## src/rtl/wb_pkg.sv

```systemverilog
// Shared types and constants for the Wishbone-style master.
// Optional timeout logic in wb_mst is enabled with WB_MST_TIMEOUT_EN.
package wb_pkg;

    typedef enum logic [1:0] {
        IDLE = 2'd0,
        REQ  = 2'd1,
        RESP = 2'd2
    } mst_state_t;

    localparam int WB_ADDR_W          = 8;
    localparam int WB_DATA_W          = 8;
    localparam int WB_TIMEOUT_DEFAULT = 16;
    localparam int WB_TIMEOUT_CNT_W   = 8;

endpackage

```

## src/rtl/wb_timeout_cnt.sv

```systemverilog
// Counts strobe cycles without acknowledge; expired flags the cycle the limit is hit.
// Only instantiated by wb_mst when WB_MST_TIMEOUT_EN is defined.
module wb_timeout_cnt
    import wb_pkg::*;
#(
    parameter int LIMIT = WB_TIMEOUT_DEFAULT
) (
    input  logic clk,
    input  logic rst_n,
    input  logic clear,
    input  logic en,
    output logic expired
);

    logic [WB_TIMEOUT_CNT_W-1:0] cnt;

    // expired fires on the edge that would complete the LIMIT-th waiting cycle
    assign expired = en && (cnt == WB_TIMEOUT_CNT_W'(LIMIT - 1));

    always_ff @(posedge clk or negedge rst_n) begin
        if (!rst_n) begin
            cnt <= '0;
        end else if (clear) begin
            cnt <= '0;
        end else if (en && !expired) begin
            cnt <= cnt + 1'b1;
        end
    end

endmodule

```

## src/rtl/wb_mst.sv

```systemverilog
// Single-outstanding Wishbone-style master: one bus transaction per command.
// Define WB_MST_TIMEOUT_EN to abort strobes that are not acknowledged in time.
module wb_mst
    import wb_pkg::*;
#(
    parameter int ADDR_W         = WB_ADDR_W,
    parameter int DATA_W         = WB_DATA_W,
    parameter int TIMEOUT_CYCLES = WB_TIMEOUT_DEFAULT
) (
    input  logic              clk,
    input  logic              rst_n,
    input  logic              cmd_valid,
    output logic              cmd_ready,
    input  logic              cmd_we,
    input  logic [ADDR_W-1:0] cmd_addr,
    input  logic [DATA_W-1:0] cmd_wdata,
    output logic              rsp_valid,
    input  logic              rsp_ready,
    output logic [DATA_W-1:0] rsp_rdata,
    output logic              rsp_err,
    output logic              we,
    output logic              stb,
    output logic [ADDR_W-1:0] addr,
    output logic [DATA_W-1:0] wdata,
    input  logic [DATA_W-1:0] rdata,
    input  logic              ack
);

    // Handshakes: a transfer happens on a rising edge where valid and ready are both high;
    // valid holds its payload stable until that edge.

    mst_state_t        state, state_n;
    logic              ready_en;
    logic              stb_n, we_n, rsp_valid_n, rsp_err_n;
    logic [ADDR_W-1:0] addr_n;
    logic [DATA_W-1:0] wdata_n, rsp_rdata_n;
    logic              timed_out;

    // ready_en keeps cmd_ready low until the first edge after reset release
    assign cmd_ready = ready_en && (state == IDLE);

`ifdef WB_MST_TIMEOUT_EN
    logic cnt_clear, cnt_en;

    assign cnt_clear = cmd_valid && cmd_ready;
    assign cnt_en    = (state == REQ) && !ack;

    wb_timeout_cnt #(.LIMIT(TIMEOUT_CYCLES)) u_timeout (
        .clk     (clk),
        .rst_n   (rst_n),
        .clear   (cnt_clear),
        .en      (cnt_en),
        .expired (timed_out)
    );
`else
    assign timed_out = 1'b0;
`endif

    always_comb begin
        state_n     = state;
        stb_n       = stb;
        we_n        = we;
        addr_n      = addr;
        wdata_n     = wdata;
        rsp_valid_n = rsp_valid;
        rsp_rdata_n = rsp_rdata;
        rsp_err_n   = rsp_err;
        case (state)
            IDLE: begin
                if (cmd_valid && cmd_ready) begin
                    stb_n   = 1'b1;
                    we_n    = cmd_we;
                    addr_n  = cmd_addr;
                    wdata_n = cmd_wdata;
                    state_n = REQ;
                end
            end
            REQ: begin
                // Dropping stb on the ack edge prevents the slave from seeing a second request
                if (ack) begin
                    stb_n       = 1'b0;
                    we_n        = 1'b0;
                    rsp_rdata_n = we ? '0 : rdata;
                    rsp_valid_n = 1'b1;
                    rsp_err_n   = 1'b0;
                    state_n     = RESP;
                end else if (timed_out) begin
                    stb_n       = 1'b0;
                    we_n        = 1'b0;
                    rsp_rdata_n = '0;
                    rsp_valid_n = 1'b1;
                    rsp_err_n   = 1'b1;
                    state_n     = RESP;
                end
            end
            RESP: begin
                if (rsp_ready) begin
                    rsp_valid_n = 1'b0;
                    state_n     = IDLE;
                end
            end
            default: state_n = IDLE;
        endcase
    end

    always_ff @(posedge clk or negedge rst_n) begin
        if (!rst_n) begin
            state     <= IDLE;
            ready_en  <= 1'b0;
            stb       <= 1'b0;
            we        <= 1'b0;
            addr      <= '0;
            wdata     <= '0;
            rsp_valid <= 1'b0;
            rsp_rdata <= '0;
            rsp_err   <= 1'b0;
        end else begin
            state     <= state_n;
            ready_en  <= 1'b1;
            stb       <= stb_n;
            we        <= we_n;
            addr      <= addr_n;
            wdata     <= wdata_n;
            rsp_valid <= rsp_valid_n;
            rsp_rdata <= rsp_rdata_n;
            rsp_err   <= rsp_err_n;
        end
    end

endmodule

```

## config.mk

```make
export PLATFORM = ihp-sg13g2
export DESIGN_NAME = wb_mst
export DESIGN_NICKNAME = d
export VERILOG_FILES = /design/src/rtl/wb_pkg.sv /design/src/rtl/wb_timeout_cnt.sv /design/src/rtl/wb_mst.sv
export SDC_FILE = /design/constraint.sdc
export NUM_CORES = 1
export LEC_CHECK = 0
export BUFFER_PORTS_ARGS = -buffer_cell sg13g2_buf_1
export CORE_AREA = 24 24 92 95
export DETAILED_ROUTE_END_ITERATION = 16
export DIE_AREA = 0 0 116 119
export MAX_ROUTING_LAYER = Metal4
export PLACE_DENSITY_LB_ADDON = 0.12
export SYNTH_ARGS = -nofsm -noshare
export SYNTH_HDL_FRONTEND = slang
export SYNTH_SLANG_ARGS = --single-unit
```

## constraint.sdc

```tcl
create_clock -name clk -period 2.1 [get_ports clk]
set_input_delay 0.525 -clock clk [delete_from_list [all_inputs] [get_ports clk]]
set_output_delay 0.525 -clock clk [all_outputs]
set_load 0.05 [all_outputs]
```

## ihp-sg13g2_excerpts/config.mk

```make
# Some lines of ihp-sg13g2/config.mk
# The design's config.mk overrides what is set with ?=.
export DONT_USE_CELLS += \
sg13g2_lgcp_1 \
sg13g2_sighold \
sg13g2_slgcp_1 \
sg13g2_dfrbp_2
export IO_PLACER_V ?= Metal2
export IO_PLACER_H ?= Metal3
export CORE_MARGIN ?= 17.5
export PLACE_DENSITY ?= 0.65
export MIN_ROUTING_LAYER    ?= Metal2
export MAX_ROUTING_LAYER    ?= Metal5
```

## ihp-sg13g2_excerpts/tech.lef

```lef
# Some lines of ihp-sg13g2/lef/sg13g2_tech.lef
LAYER Metal2
  TYPE ROUTING ;
  DIRECTION VERTICAL ;
  PITCH 0.48 ;
  WIDTH 0.20 ;
END Metal2
LAYER Metal3
  TYPE ROUTING ;
  DIRECTION HORIZONTAL ;
  PITCH 0.42 ;
  WIDTH 0.20 ;
END Metal3
LAYER Metal4
  TYPE ROUTING ;
  DIRECTION VERTICAL ;
  PITCH 0.48 ;
  WIDTH 0.20 ;
END Metal4
LAYER Metal5
  TYPE ROUTING ;
  DIRECTION HORIZONTAL ;
  PITCH 0.42 ;
  WIDTH 0.20 ;
END Metal5
# Some lines of ihp-sg13g2/lef/sg13g2_stdcell.lef
SITE CoreSite
  CLASS CORE ;
  SIZE 0.48 BY 3.78 ;
END CoreSite
```

## ihp-sg13g2_excerpts/setRC.tcl

```tcl
# Some lines of ihp-sg13g2/setRC.tcl
# Resistance in kohm and capacitance in pF, per um of wire. Final timing uses extracted values instead.
set_layer_rc -layer Metal2 -resistance 2.53519E-03 -capacitance 1.69121E-04
set_layer_rc -layer Metal3 -resistance 1.54329E-03 -capacitance 1.82832E-04
set_layer_rc -layer Metal4 -resistance 6.31424E-04 -capacitance 1.66454E-04
set_layer_rc -layer Metal5 -resistance 6.84051E-04 -capacitance 8.57431E-05
set_wire_rc -signal -resistance 2.07259E-03 -capacitance 1.73072E-04
set_wire_rc -clock -resistance 2.48603E-03 -capacitance 1.44812E-04
```

## ihp-sg13g2_excerpts/cells.lib

```liberty
/* Excerpt of the cell library that the flow read, with its values unchanged. Cells: for some kinds
   of gate, the type with the most total area after synthesis of run 1. Some cells of the worst
   setup path after synthesis of run 1 are included. Delay tables are given for some arcs of that
   path. Where several tables fit an arc's edges, the slowest sets its delay; tables that set no
   delay on this path are left out. Other cells, attributes and tables are omitted. */
/* ihp-sg13g2/lib/sg13g2_stdcell_typ_1p20V_25C.lib */
library (sg13g2_stdcell_typ_1p20V_25C) {
  delay_model : table_lookup;
  capacitive_load_unit (1,pf);
  leakage_power_unit : "1pW";
  time_unit : "1ns";
  voltage_unit : "1V";
  nom_temperature : 25;
  nom_voltage : 1.2;
  operating_conditions (sg13g2_stdcell_typ_1p20V_25C) {
    process : 1;
    temperature : 25;
    voltage : 1.2;
  }
  lu_table_template (TIMING_DELAY_7x7ds1) {
    variable_1 : input_net_transition;
    variable_2 : total_output_net_capacitance;
  }
  cell (sg13g2_and2_2) {
    area : 10.8864;
    pin (X) {
      direction : "output";
      function : "(A*B)";
      timing () {
        related_pin : "B";
        timing_sense : positive_unate;
        timing_type : combinational;
        cell_rise (TIMING_DELAY_7x7ds1) {
          index_1 ("0.0186, 0.0966, 0.174, 0.3294, 0.6408, 1.263, 2.5074");
          index_2 ("0.001, 0.0468, 0.078, 0.1296, 0.216, 0.36, 0.6");
          values ( \
            "0.0863817, 0.164218, 0.208246, 0.280281, 0.400073, 0.599395, 0.931629", \
            "0.119986, 0.198528, 0.24261, 0.314469, 0.434329, 0.633674, 0.965843", \
            "0.144608, 0.224905, 0.269037, 0.341002, 0.460875, 0.660283, 0.993076", \
            "0.181627, 0.265615, 0.309697, 0.381248, 0.500942, 0.700111, 1.03208", \
            "0.235511, 0.327055, 0.370792, 0.442369, 0.561368, 0.760781, 1.09274", \
            "0.307934, 0.414085, 0.460001, 0.531162, 0.650285, 0.849322, 1.18049", \
            "0.403586, 0.532255, 0.582371, 0.656539, 0.775702, 0.97391, 1.30546" \
          );
        }
      }
    }
    pin (A) {
      direction : "input";
      capacitance : 0.00253864;
    }
    pin (B) {
      direction : "input";
      capacitance : 0.00255322;
    }
  }
  cell (sg13g2_buf_16) {
    area : 45.36;
    pin (X) {
      direction : "output";
      function : "A";
      timing () {
        related_pin : "A";
        timing_sense : positive_unate;
        timing_type : combinational;
        cell_rise (TIMING_DELAY_7x7ds1) {
          index_1 ("0.0186, 0.0966, 0.174, 0.3294, 0.6408, 1.263, 2.5074");
          index_2 ("0.001, 0.3744, 0.624, 1.0368, 1.728, 2.88, 4.8");
          values ( \
            "0.0559696, 0.129942, 0.174003, 0.246122, 0.366899, 0.567565, 0.901839", \
            "0.09361, 0.168776, 0.212744, 0.284899, 0.405533, 0.606663, 0.940961", \
            "0.118026, 0.195208, 0.238981, 0.311206, 0.431669, 0.632459, 0.966917", \
            "0.153532, 0.234971, 0.278392, 0.350112, 0.470125, 0.670778, 1.00496", \
            "0.20233, 0.294003, 0.336776, 0.408536, 0.527923, 0.72739, 1.06152", \
            "0.267844, 0.375442, 0.419163, 0.490642, 0.60992, 0.808407, 1.14129", \
            "0.357741, 0.487835, 0.534002, 0.609052, 0.728364, 0.926306, 1.25873" \
          );
        }
      }
    }
    pin (A) {
      direction : "input";
      capacitance : 0.0170499;
    }
  }
  cell (sg13g2_dfrbpq_1) {
    area : 48.9888;
    cell_leakage_power : 510.516;
    pin (Q) {
      direction : "output";
      function : "IQ";
    }
    pin (CLK) {
      direction : "input";
      capacitance : 0.00276968;
    }
    pin (D) {
      direction : "input";
      capacitance : 0.00141962;
    }
    pin (RESET_B) {
      direction : "input";
      capacitance : 0.00508666;
    }
    ff (IQ,IQN) {
      clear : "RESET_B'";
      clocked_on : "CLK";
      next_state : "D";
    }
  }
  cell (sg13g2_mux2_1) {
    area : 18.144;
    cell_leakage_power : 246.339;
    pin (X) {
      direction : "output";
      function : "(!S*A0)+(S*A1)";
      timing () {
        related_pin : "S";
        timing_sense : negative_unate;
        timing_type : combinational;
        when : "(A0 * !A1)";
        cell_fall (TIMING_DELAY_7x7ds1) {
          index_1 ("0.0186, 0.0966, 0.174, 0.3294, 0.6408, 1.263, 2.5074");
          index_2 ("0.001, 0.0234, 0.039, 0.0648, 0.108, 0.18, 0.3");
          values ( \
            "0.138607, 0.204684, 0.240811, 0.299048, 0.395457, 0.555442, 0.821987", \
            "0.171992, 0.237997, 0.274246, 0.332492, 0.428918, 0.58914, 0.855724", \
            "0.193266, 0.259153, 0.295551, 0.353757, 0.450214, 0.610351, 0.876965", \
            "0.223782, 0.289763, 0.326061, 0.384371, 0.480781, 0.640974, 0.90745", \
            "0.268417, 0.334422, 0.370815, 0.429111, 0.525507, 0.685743, 0.952196", \
            "0.330238, 0.396961, 0.433315, 0.491585, 0.588106, 0.748273, 1.01484", \
            "0.412935, 0.481315, 0.517845, 0.576458, 0.672935, 0.833431, 1.0999" \
          );
        }
      }
    }
    pin (A0) {
      direction : "input";
      capacitance : 0.00278055;
    }
    pin (A1) {
      direction : "input";
      capacitance : 0.00288461;
    }
    pin (S) {
      direction : "input";
      capacitance : 0.00505031;
    }
  }
  cell (sg13g2_nand2_1) {
    area : 7.2576;
    cell_leakage_power : 81.2456;
    pin (Y) {
      direction : "output";
      function : "!(A*B)";
    }
    pin (A) {
      direction : "input";
      capacitance : 0.00288593;
    }
    pin (B) {
      direction : "input";
      capacitance : 0.00297812;
    }
  }
  cell (sg13g2_o21ai_1) {
    area : 9.072;
    cell_leakage_power : 126.64;
    pin (Y) {
      direction : "output";
      function : "!((A1+A2)*B1)";
    }
    pin (A1) {
      direction : "input";
      capacitance : 0.00337155;
    }
    pin (A2) {
      direction : "input";
      capacitance : 0.0033406;
    }
    pin (B1) {
      direction : "input";
      capacitance : 0.00320963;
    }
  }
}
```

**The excerpt's cells in the synthesized netlist of run 1**

Cells by type:

| cell type | count | area of all instances (um^2) |
|---|---|---|
| dfrbpq_1 | 30 | 1469.7 |
| mux2_1 | 10 | 181.4 |
| nand2_1 | 17 | 123.4 |
| o21ai_1 | 12 | 108.9 |
| buf_16 | 1 | 45.4 |
| and2_2 | 1 | 10.9 |
| types not in the excerpt (14) | 27 | 313.9 |
| total | 98 | 2253.5 |

**Worst setup path after synthesis of run 1, arc by arc**

No wires, ideal clock.

- Path kind: input to register
- Input arrival: 0.5250 ns

Arc by arc:

| cell type | timing arc | transitions | input slew (ns) | fanout | load capacitance (pF) | arc delay (ns) |
|---|---|---|---|---|---|---|
| and2_2 | B->X | rise->rise | 0.0000 | 4 | 0.0116 | 0.0964 |
| and2_1 | B->X | rise->rise | 0.0426 | 1 | 0.0087 | 0.1042 |
| buf_8 | A->X | rise->rise | 0.0500 | 7 | 0.0479 | 0.0896 |
| buf_16 | A->X | rise->rise | 0.0383 | 10 | 0.0510 | 0.0754 |
| mux2_1 | S->X | rise->fall | 0.0274 | 1 | 0.0014 | 0.1437 |

- Data arrival time: 1.0342 ns
- Required time: 1.9766 ns
- Setup slack: 0.9424 ns

==> metrics.txt, run 1 <==
FF/Latch Area between 0.001 and 0.0015 mm^2; top post-synthesis cells by area dfrbpq_1 (65%), mux2_1 (8.1%), nand2_1 (5.5%); proportion of synthesized chip area in sequential cells 65.2%; H-tree levels 3; TritonRoute pass-1 iters 4; P&R area growth vs syn 21.3%; clock skew around 0.0063 ns; DRC 0; initial antenna violation count 0; num ports 59; Achievable Freq approximately 0.69 GHz; Syn Inst Count slightly below 100; Synth top area share 65.2%; Die Wd 116 um; Worst-path clk slew about 0.050 ns; HPWL Detailed about 4 mm; num rows 18; Antenna Cells 0; Reg2Reg Setup Slack 1.00 ns; CTS buffer count 9; fill count between 200 and 300; first-pass GRT wire length 7.14 mm; fin. max-slew vios 0; CP required approximately 1.6 ns; WL final between 4 and 5 mm; Yosys warnings 1; critical path type reg -> out; initial drt markers 33; post-DR wirelength/cell 28.2 um; Skew-Pair Late Insertion Delay approximately 0.24 ns; Bufs on Longest Clock Path 2; maximum VDD drop approximately 0.0038 V; Die ar. 0.0138 mm^2; pre-CTS WS slightly below 0.7 ns; RSZ-0062 raised after global routing no; Final Hold Fails 0; pins over their fanout limit 0; CP Data Arrival Time 0.91 ns; gp weighted congestion 0.698; worst slew pin tran 0.290 ns; number of synthesized register bits 30; total track usage under 10%; routed vias approximately 880; status complete, no violations; Root Buffer buf_2; startpoint type of the worst setup path flop; Cell variety after synth 20; layout cell share with drive strength beyond 1 roughly a tenth; # Taps 0; PnR worst setup slack between 0.6 and 0.7 ns; headroom to the max-slew limit between 80 and 90%; Lkg Pwr 128 nW; Placeable Area ~0.0046 mm^2; cell area after synthesis between 0.002 and 0.0025 mm^2; crit-path max FO 6; Initial Util between 40 and 50%; Worst setup EP type output pin; syn_nets roughly 130; Final Net Count 200; via/cell ratio slightly above 5; vias in the first global route between 900 and 1k; largest net degree at the start of global routing 9; Final period util between 60% and 70%; total global routing overflow 0; Max Cap Violations 0; CTS tree done; Setup-failing EPs final 0; cell taking the most area after synthesis dfrbpq_1; cell area power density approximately 700 mW/mm^2; setup bufs post-CTS 0; Final min period between 1 and 1.5 ns; die height between 100 and 150 um; Post-CTS Resized 0; area used by multi-input combinational logic between 600 and 700 um^2; clock sink total 30; Mean Syn Cell Area about 23 um^2; CTS Hold Bufs 0; post-route ant nets 0; class of the worst hold path reg -> reg; number of port buffers 57; Setup TNS Final 0 ns
where the power goes:
part	internal [mW]	switching, mW
Clock	0.0864	0.123
Sequential	1.03	0.0640
Combinational	0.170	0.457
Total	1.29	0.644
metal layers:
metal	track usage (%)	up-vias	wire (um)
Metal5	-	-	0
Metal4	0	0	52
Metal3	8.11	11	2170
Metal2	12.8	379	2570
Metal1	-	488	-
final timing paths:
path	start	endpoint	depth (start not counted)
setup / recovery	state[0]	cmd_ready	3
hold / removal	rsp_rdata[3]	rsp_rdata[3]	2
setup reg to reg	state[0]	wdata[2]	4
hold reg to reg	rsp_rdata[3]	rsp_rdata[3]	2
max in group asynchronous	rst_n	wdata[2]	3
min in group asynchronous	rst_n	addr[0]	1
synth_stat cells:
cell	instances
and2_2	1
buf_1	1
tielo	1
mux2_2	6
nand2_1	17
nand3b_1	1
nand2b_1	2
inv_1	4
and2_1	2
dfrbpq_1	30
a21oi_1	3
a21o_1	1
buf_8	1
mux2_1	10
buf_2	2
o21ai_1	12
tiehi	1
nand3_1	1
nor2_2	1
buf_16	1
cell usage in the layout, fill, tap and decap left out, types with 2 or more instances in the layout:
cell type	Yosys	final
dfrbpq_1	30	30
a21oi_1	3	3
and2_1	2	2
inv_1	4	6
o21ai_1	12	12
nand2_1	17	17
mux2_1	10	10
mux2_2	6	6
buf_2	2	10
nand2b_1	2	2
buf_1	1	65
critical path, cell delays in order (launching register included):
cell and delay (ns):
dfrbpq_1 0.24, nor2_2 0.12, and2_1 0.11, buf_1 0.21
metrics by stage:
stage	total power [mW]	std cells	area, um^2	hold slack, ns	util (%)
detailed placement	1.74	159	2640	0.276	57.3
global route	2.01	170	2730	0.312	59.3
finish	1.93	170	2730	0.290	59.3
CTS	1.95	170	2730	0.289	59.3
global placement	1.73	159	2640	0.268	57.3
floorplan	1.57	98	2250	0.303	-
registers in the layout, summed over array words and instances (netlist names):
| register | count |
|---|---|
| we | 1 |
| rsp_rdata | 8 |
| stb | 1 |
| addr | 8 |
| ready_en | 1 |
| wdata | 8 |
| rsp_valid | 1 |
| state | 2 |
kinds of logic after synthesis:
| family | Yosys count | share of synthesized area (%) |
|---|---|---|
| mux | 16 | 13.4 |
| compound gates | 16 | 6.60 |
| other cells | 2 | 0.644 |
| flops | 30 | 65.2 |
| buf+inv | 9 | 5.15 |
| simple gates | 25 | 9.02 |
cell type report:
cell class	count	share of cell area [%]
clock inverters	2	0.398
tie cells	2	0.531
flip-flops and latches	30	53.8
multi-input cells	57	23.9
repair buffers	66	17.6
inverters	4	0.797
clock buffers	9	2.99
Power figures use the tool's default switching activity.
==> run 2: changes to the inputs <==
--- a/config.mk
+++ b/config.mk
@@ -6,9 +6,9 @@
 export NUM_CORES = 1
 export LEC_CHECK = 0
 export BUFFER_PORTS_ARGS = -buffer_cell sg13g2_buf_1
-export CORE_AREA = 24 24 92 95
+export CORE_AREA = 24 24 95 98
 export DETAILED_ROUTE_END_ITERATION = 16
-export DIE_AREA = 0 0 116 119
+export DIE_AREA = 0 0 119 122
 export MAX_ROUTING_LAYER = Metal4
 export PLACE_DENSITY_LB_ADDON = 0.12
 export SYNTH_ARGS = -nofsm -noshare
==> constraint.sdc (replaced) <==
create_clock -name clk -period 1.4 [get_ports clk]
set_input_delay 0.35 -clock clk [delete_from_list [all_inputs] [get_ports clk]]
set_output_delay 0.35 -clock clk [all_outputs]
set_load 0.05 [all_outputs]
==> run 2 against run 1 <==
Compared with the run above:
- register-to-register slack got worse by 0.66 ns
- worst hold slack got worse by 0.0073 ns
- core utilization fell by 1.0 points
- sequential share of layout area fell by 1.3 points
- total power rose by 57%
- flip-flop and latch count did not move
- die area rose by 5.2%
- cell count rose by 1.2%
- wire length rose by 1.9%
- largest power group unchanged
- highest routed layer unchanged
==> metrics.txt, run 2 (synthesis results as in run 1) <==
Setup TNS Final 0 ns (unchanged); most frequent cells in the layout buf_1 (65), dfrbpq_1 (30), nand2_1 (17), o21ai_1 (12), mux2_1 (10) (was buf_1 (65), dfrbpq_1 (30), nand2_1 (17), o21ai_1 (12)); TritonRoute pass-1 iters 4 (unchanged); Lkg Pwr 138 nW (was 128 nW); RSZ-0062 raised after global routing no (unchanged); status complete, no violations (unchanged); critical path type reg -> out (unchanged); CP required 1.05 ns (was 1.57 ns); CP Data Arrival Time 0.88 ns (was 0.91 ns); Setup-failing EPs final 0 (unchanged); P&R area growth vs syn 24.2% (was 21.3%); layout cell share with drive strength beyond 1 11.6% (was 10.6%); startpoint type of the worst setup path flop (unchanged); Placeable Area 0.00480 mm^2 (was 0.00460 mm^2); num rows 18 (unchanged); worst slew pin tran 0.261 ns (was 0.290 ns); crit-path max FO 6 (unchanged); gp weighted congestion 0.699 (was 0.698); class of the worst hold path reg -> reg (unchanged); Final period util 88.0%; maximum VDD drop 0.00613 V (was 0.00385 V); Post-CTS Resized 0 (unchanged); clock sink total 30 (unchanged); setup bufs post-CTS 0 (unchanged); Die ar. 0.0145 mm^2 (was 0.0138 mm^2); Final min period ~1.2 ns; Bufs on Longest Clock Path 2 (unchanged); Die Wd 119 um (was 116 um); num ports 59 (unchanged); Root Buffer buf_4 (was buf_2); total track usage 6.83% (was 7.09%); DRC 0 (unchanged); post-DR wirelength/cell 28.4 um (was 28.2 um); die height 122 um (was 119 um); initial drt markers 61 (was 33); Antenna Cells 0 (unchanged); Design Area, Final 0.00280 mm^2 (was 0.00273 mm^2); Initial Util 46.9% (was 48.9%); first-pass GRT wire length 7.14 mm (unchanged); fin. max-slew vios 0 (unchanged); clock skew 0.00433 ns (was 0.00630 ns); WL final 4.88 mm (was 4.79 mm); Final Net Count 202 (was 200); placed inst area 0.00266 mm^2 (was 0.00264 mm^2); post-route ant nets 0 (unchanged); pre-CTS WS 0.158 ns (was 0.684 ns); cell area power density 1080 mW/mm^2 (was 706 mW/mm^2); HPWL Detailed 3.99 mm (was 4.00 mm); headroom to the max-slew limit 89.6% (was 88.4%); CTS tree done (unchanged); Worst setup EP type output pin (unchanged); Final Hold Fails 0 (unchanged); pins over their fanout limit 0 (unchanged); CTS buffer count 9 (unchanged); routed vias 916 (was 878); PnR worst setup slack 0.169 ns (was 0.661 ns); fill count 264 (was 263); Achievable Freq 0.812 GHz; total global routing overflow 0 (unchanged); largest registers addr x8, rsp_rdata x8, wdata x8 (unchanged); CTS Hold Bufs 0 (unchanged); initial antenna violation count 0 (unchanged); # Taps 0 (unchanged); most common cell after layout, fill and taps aside buf_1 (unchanged); largest net degree at the start of global routing 9 (unchanged); number of port buffers 57 (unchanged); vias in the first global route 1,014 (was 967); Worst-path clk slew 0.04 ns (was 0.05 ns); H-tree levels 3 (unchanged); Skew-Pair Late Insertion Delay 0.22 ns (was 0.24 ns); Max Cap Violations 0 (unchanged); via/cell ratio 5.33 (was 5.16)
[run 2: layer usage]
layer	up-vias	GRT usage, %	wire length [um]
Metal5	-	-	0
Metal4	0	0	42
Metal3	8	7.68	2200
Metal2	411	12.5	2640
Metal1	497	-	-
[run 2: worst max-delay path: stages (launching register included)]
cell and delay (ns):
dfrbpq_1 0.23, nor2_2 0.12, and2_1 0.11, buf_1 0.21
[run 2: metrics by stage]
step / power, mW / hold slack (ns) / util [%] / instances
floorplan: 2.36 / 0.303 / - / 98
global placement: 2.60 / 0.270 / 55.4 / 161
detailed placement: 2.62 / 0.275 / 55.4 / 161
CTS: 3.06 / 0.286 / 58.3 / 172
global route: 3.18 / 0.296 / 58.3 / 172
finish: 3.03 / 0.283 / 58.3 / 172
[run 2: layout make-up]
cell class                      count  area, um^2  share of cell area [%]
Tie cell                            2        14.5                   0.518
Clock inverter                      2        10.9                   0.389
Sequential cell                    30        1470                    52.5
Timing Repair Buffer               68         499                    17.8
Inverter                            4        21.8                   0.778
Multi-Input combinational cell     57         653                    23.3
Clock buffer                        9         131                    4.67
[run 2: final timing paths]
path | startpoint | to | slack [ns] | cells after the start
worst min-delay path | rsp_rdata[4] | rsp_rdata[4] | 0.28 | 2
min in group asynchronous | rst_n | wdata[7] | 0.46 | 1
worst min register to register | rsp_rdata[4] | rsp_rdata[4] | 0.28 | 2
worst max-delay path | state[0] | cmd_ready | 0.17 | 3
worst max register to register | state[0] | wdata[1] | 0.34 | 4
max in group asynchronous | rst_n | rsp_rdata[0] | 0.64 | 2
[run 2: report_power, final]
part           internal (mW)  total, mW  switching, mW
clock                  0.239      0.442          0.204
combinational          0.258      0.947          0.689
sequential              1.55       1.64         0.0929
total                   2.05       3.03          0.986
==> run 3: changes to the inputs <==
--- a/config.mk
+++ b/config.mk
@@ -6,9 +6,9 @@
 export NUM_CORES = 1
 export LEC_CHECK = 0
 export BUFFER_PORTS_ARGS = -buffer_cell sg13g2_buf_1
-export CORE_AREA = 24 24 95 98
+export CORE_AREA = 24 24 98 101
 export DETAILED_ROUTE_END_ITERATION = 16
-export DIE_AREA = 0 0 119 122
+export DIE_AREA = 0 0 122 125
 export MAX_ROUTING_LAYER = Metal4
 export PLACE_DENSITY_LB_ADDON = 0.12
 export SYNTH_ARGS = -nofsm -noshare
==> constraint.sdc (replaced) <==
create_clock -name clk -period 1.11 [get_ports clk]
set_input_delay 0.2775 -clock clk [delete_from_list [all_inputs] [get_ports clk]]
set_output_delay 0.2775 -clock clk [all_outputs]
set_load 0.05 [all_outputs]
==> run 3 against run 2 <==
Compared with the run above:
- critical path depth is the same
- global-route usage shrank 0.71 points
- via count shrank 0.66%
- register-to-register slack lost 0.21 ns
- clock-buffer cell count is the same
- non-clock buffer count grew 6
- flip-flop and latch count is the same
- first-iteration DRC count shrank 48%
- clock power grew 24%
==> metrics.txt, run 3 (synthesis results as in run 1) <==
status complete, no violations (unchanged); largest net degree at the start of global routing 9 (unchanged); critical path type reg -> out (unchanged); TritonRoute pass-1 iters 4 (unchanged); Achievable Freq roughly 0.95 GHz; crit-path max FO 5 (was 6); die height 125 um (was 122 um); total global routing overflow 0 (unchanged); headroom to the max-slew limit 91.0% (was 89.6%); pins over their fanout limit 0 (unchanged); Worst Min Path Start rsp_ready (was rsp_rdata[4]); Worst setup EP type output pin (unchanged); internal power 2.60 mW (was 2.05 mW); Max Cap Violations 0 (unchanged); Design Area, Final 0.00287 mm^2 (was 0.00280 mm^2); WL Metal3 2.07 mm (was 2.20 mm); most common cell after layout, fill and taps aside buf_1 (unchanged); Metal2 wire length 2.62 mm (was 2.64 mm); Final Net Count 208 (was 202); CP required 0.83 ns (was 1.05 ns); Initial Util 42.4% (was 46.9%); placed inst area 0.00271 mm^2 (was 0.00266 mm^2); sw frac 32.0% (was 32.5%); CTS buffer count 9 (unchanged); Root Buffer buf_4 (unchanged); Placeable Area 0.00531 mm^2 (was 0.00480 mm^2); Skew-Pair Late Insertion Delay 0.21 ns (was 0.22 ns); Gate power share 31.6% (was 31.2%); Antenna Cells 0 (unchanged); via/cell ratio 5.11 (was 5.33); maximum VDD drop 0.00725 V (was 0.00613 V); vias in the first global route 1,069 (was 1,014); HPWL Detailed 3.81 mm (was 3.99 mm); Reg2Reg Setup Slack 0.13 ns (was 0.34 ns); fill count 309 (was 264); startpoint type of the worst setup path flop (unchanged); class of the worst hold path in -> reg (was reg -> reg); Setup-failing EPs final 0 (unchanged); Die Wd 122 um (was 119 um); DRC 0 (unchanged); r2r startpoint state[1] (was state[0]); Setup TNS Final 0 ns (unchanged); CTS tree done (unchanged); P&R area growth vs syn 27.5% (was 24.2%); cell area power density 1330 mW/mm^2 (was 1080 mW/mm^2); CP Data Arrival Time 0.77 ns (was 0.88 ns); number of port buffers 57 (unchanged); num rows 19 (was 18); WL final 4.69 mm (was 4.88 mm); Lkg Pwr 166 nW (was 138 nW); net switching power figure 1.23 mW (was 986 uW); num ports 59 (unchanged); FF/Latch Area 0.00147 mm^2 (about the same); Bufs on Longest Clock Path 2 (unchanged); most frequent cells in the layout buf_1 (67), dfrbpq_1 (29), nand2_1 (17), o21ai_1 (12) (was buf_1 (65), dfrbpq_1 (30), nand2_1 (17), o21ai_1 (12), mux2_1 (10)); total track usage 6.11% (was 6.83%); H-tree levels 3 (unchanged); Final min period between 1 and 1.5 ns; Die ar. 0.0153 mm^2 (was 0.0145 mm^2); first-pass GRT wire length 6.98 mm (was 7.14 mm); Worst-path clk slew 0.03 ns (was 0.04 ns); clock skew 0.00306 ns (was 0.00433 ns); initial antenna violation count 0 (unchanged); clock share of power 14.3% (was 14.6%); # Taps 0 (unchanged); Metal4 WL 5 um (was 42 um); worst setup path start state[1] (was state[0]); clock sink total 30 (unchanged); layout cell share with drive strength beyond 1 14.0% (was 11.6%); fin. max-slew vios 0 (unchanged); worst slew pin tran 0.227 ns (was 0.261 ns); Sequential Power Share 54.2% (about the same); Final Hold Fails 0 (unchanged); gp weighted congestion 0.659 (was 0.699); post-route ant nets 0 (unchanged); largest registers addr x8, rsp_rdata x8, wdata x8 (unchanged); initial drt markers 32 (was 61); routed vias 910 (was 916); area used by multi-input combinational logic 653 um^2 (unchanged); post-DR wirelength/cell 26.4 um (was 28.4 um); Final period util between 90% and 100%
run 3: changes by cell type in the layout (fill, tap and decap cells not counted):
cell,change
dfrbpq_2,+1
buf_4,+1
buf_8,+1
buf_1,+2
dfrbpq_1,-1
buf_2,+2
run 3: cell type report:
class | count | share of cell area (%)
Inverter | 4 | 0.758
Clock buffer | 9 | 4.55
Multi-Input combinational cell | 57 | 22.7
Sequential cell | 30 | 51.2
Clock inverter | 2 | 0.379
Tie cell | 2 | 0.505
Timing Repair Buffer | 74 | 19.8
run 3: routing by layer:
metal	up-vias	share of wire, %	track usage [%]
Metal1	505	-	-
Metal2	401	56	10.9
Metal3	4	44	7.21
Metal4	0	0.11	0
Metal5	-	0	-
run 3: worst max-delay path, cell delays in order (launching register included):
cell and delay [ns]:
dfrbpq_1 0.22, nor2_2 0.11, and2_1 0.11, buf_4 0.12
run 3: timing repair:
item,4_1_cts,5_1_grt
resized for setup,1,2
endpoints found under the setup margin,1,1
pin swaps,0,1
setup buffers,0,2
hold buffers,0,0
run 3: power groups by stage:
stage	logic [mW]	registers (mW)	clock network, mW
global placement	1.21	2.08	0
finish	1.21	2.07	0.546
global route	1.30	2.11	0.611
detailed placement	1.22	2.09	0
CTS	1.22	2.08	0.571
floorplan	0.315	2.66	0
run 3: worst paths after layout:
| path | endpoint | cells past startpoint |
|---|---|---|
| min in group asynchronous | addr[6] | 1 |
| hold reg to reg | rsp_rdata[4] | 2 |
| hold / removal | state[1] | 2 |
| max in group asynchronous | wdata[4] | 3 |
| setup / recovery | cmd_ready | 3 |
| setup reg to reg | addr[2] | 4 |
run 3: per-stage QoR:
| stage | hold WS (ns) | std cells | power, mW | utilization (%) | setup slack (ns) |
|---|---|---|---|---|---|
| 3_3_place_gp | 0.269 | 165 | 3.29 | 51.0 | 0.0403 |
| 6_report | 0.223 | 178 | 3.83 | 54.1 | 0.0583 |
| 4_1_cts | 0.218 | 176 | 3.87 | 53.7 | 0.0176 |
| 2_1_floorplan | 0.303 | 98 | 2.98 | - | 0.200 |
| 5_1_grt | 0.216 | 178 | 4.02 | 54.1 | -0.00728 |
| 3_5_place_dp | 0.278 | 165 | 3.31 | 51.0 | 0.0101 |
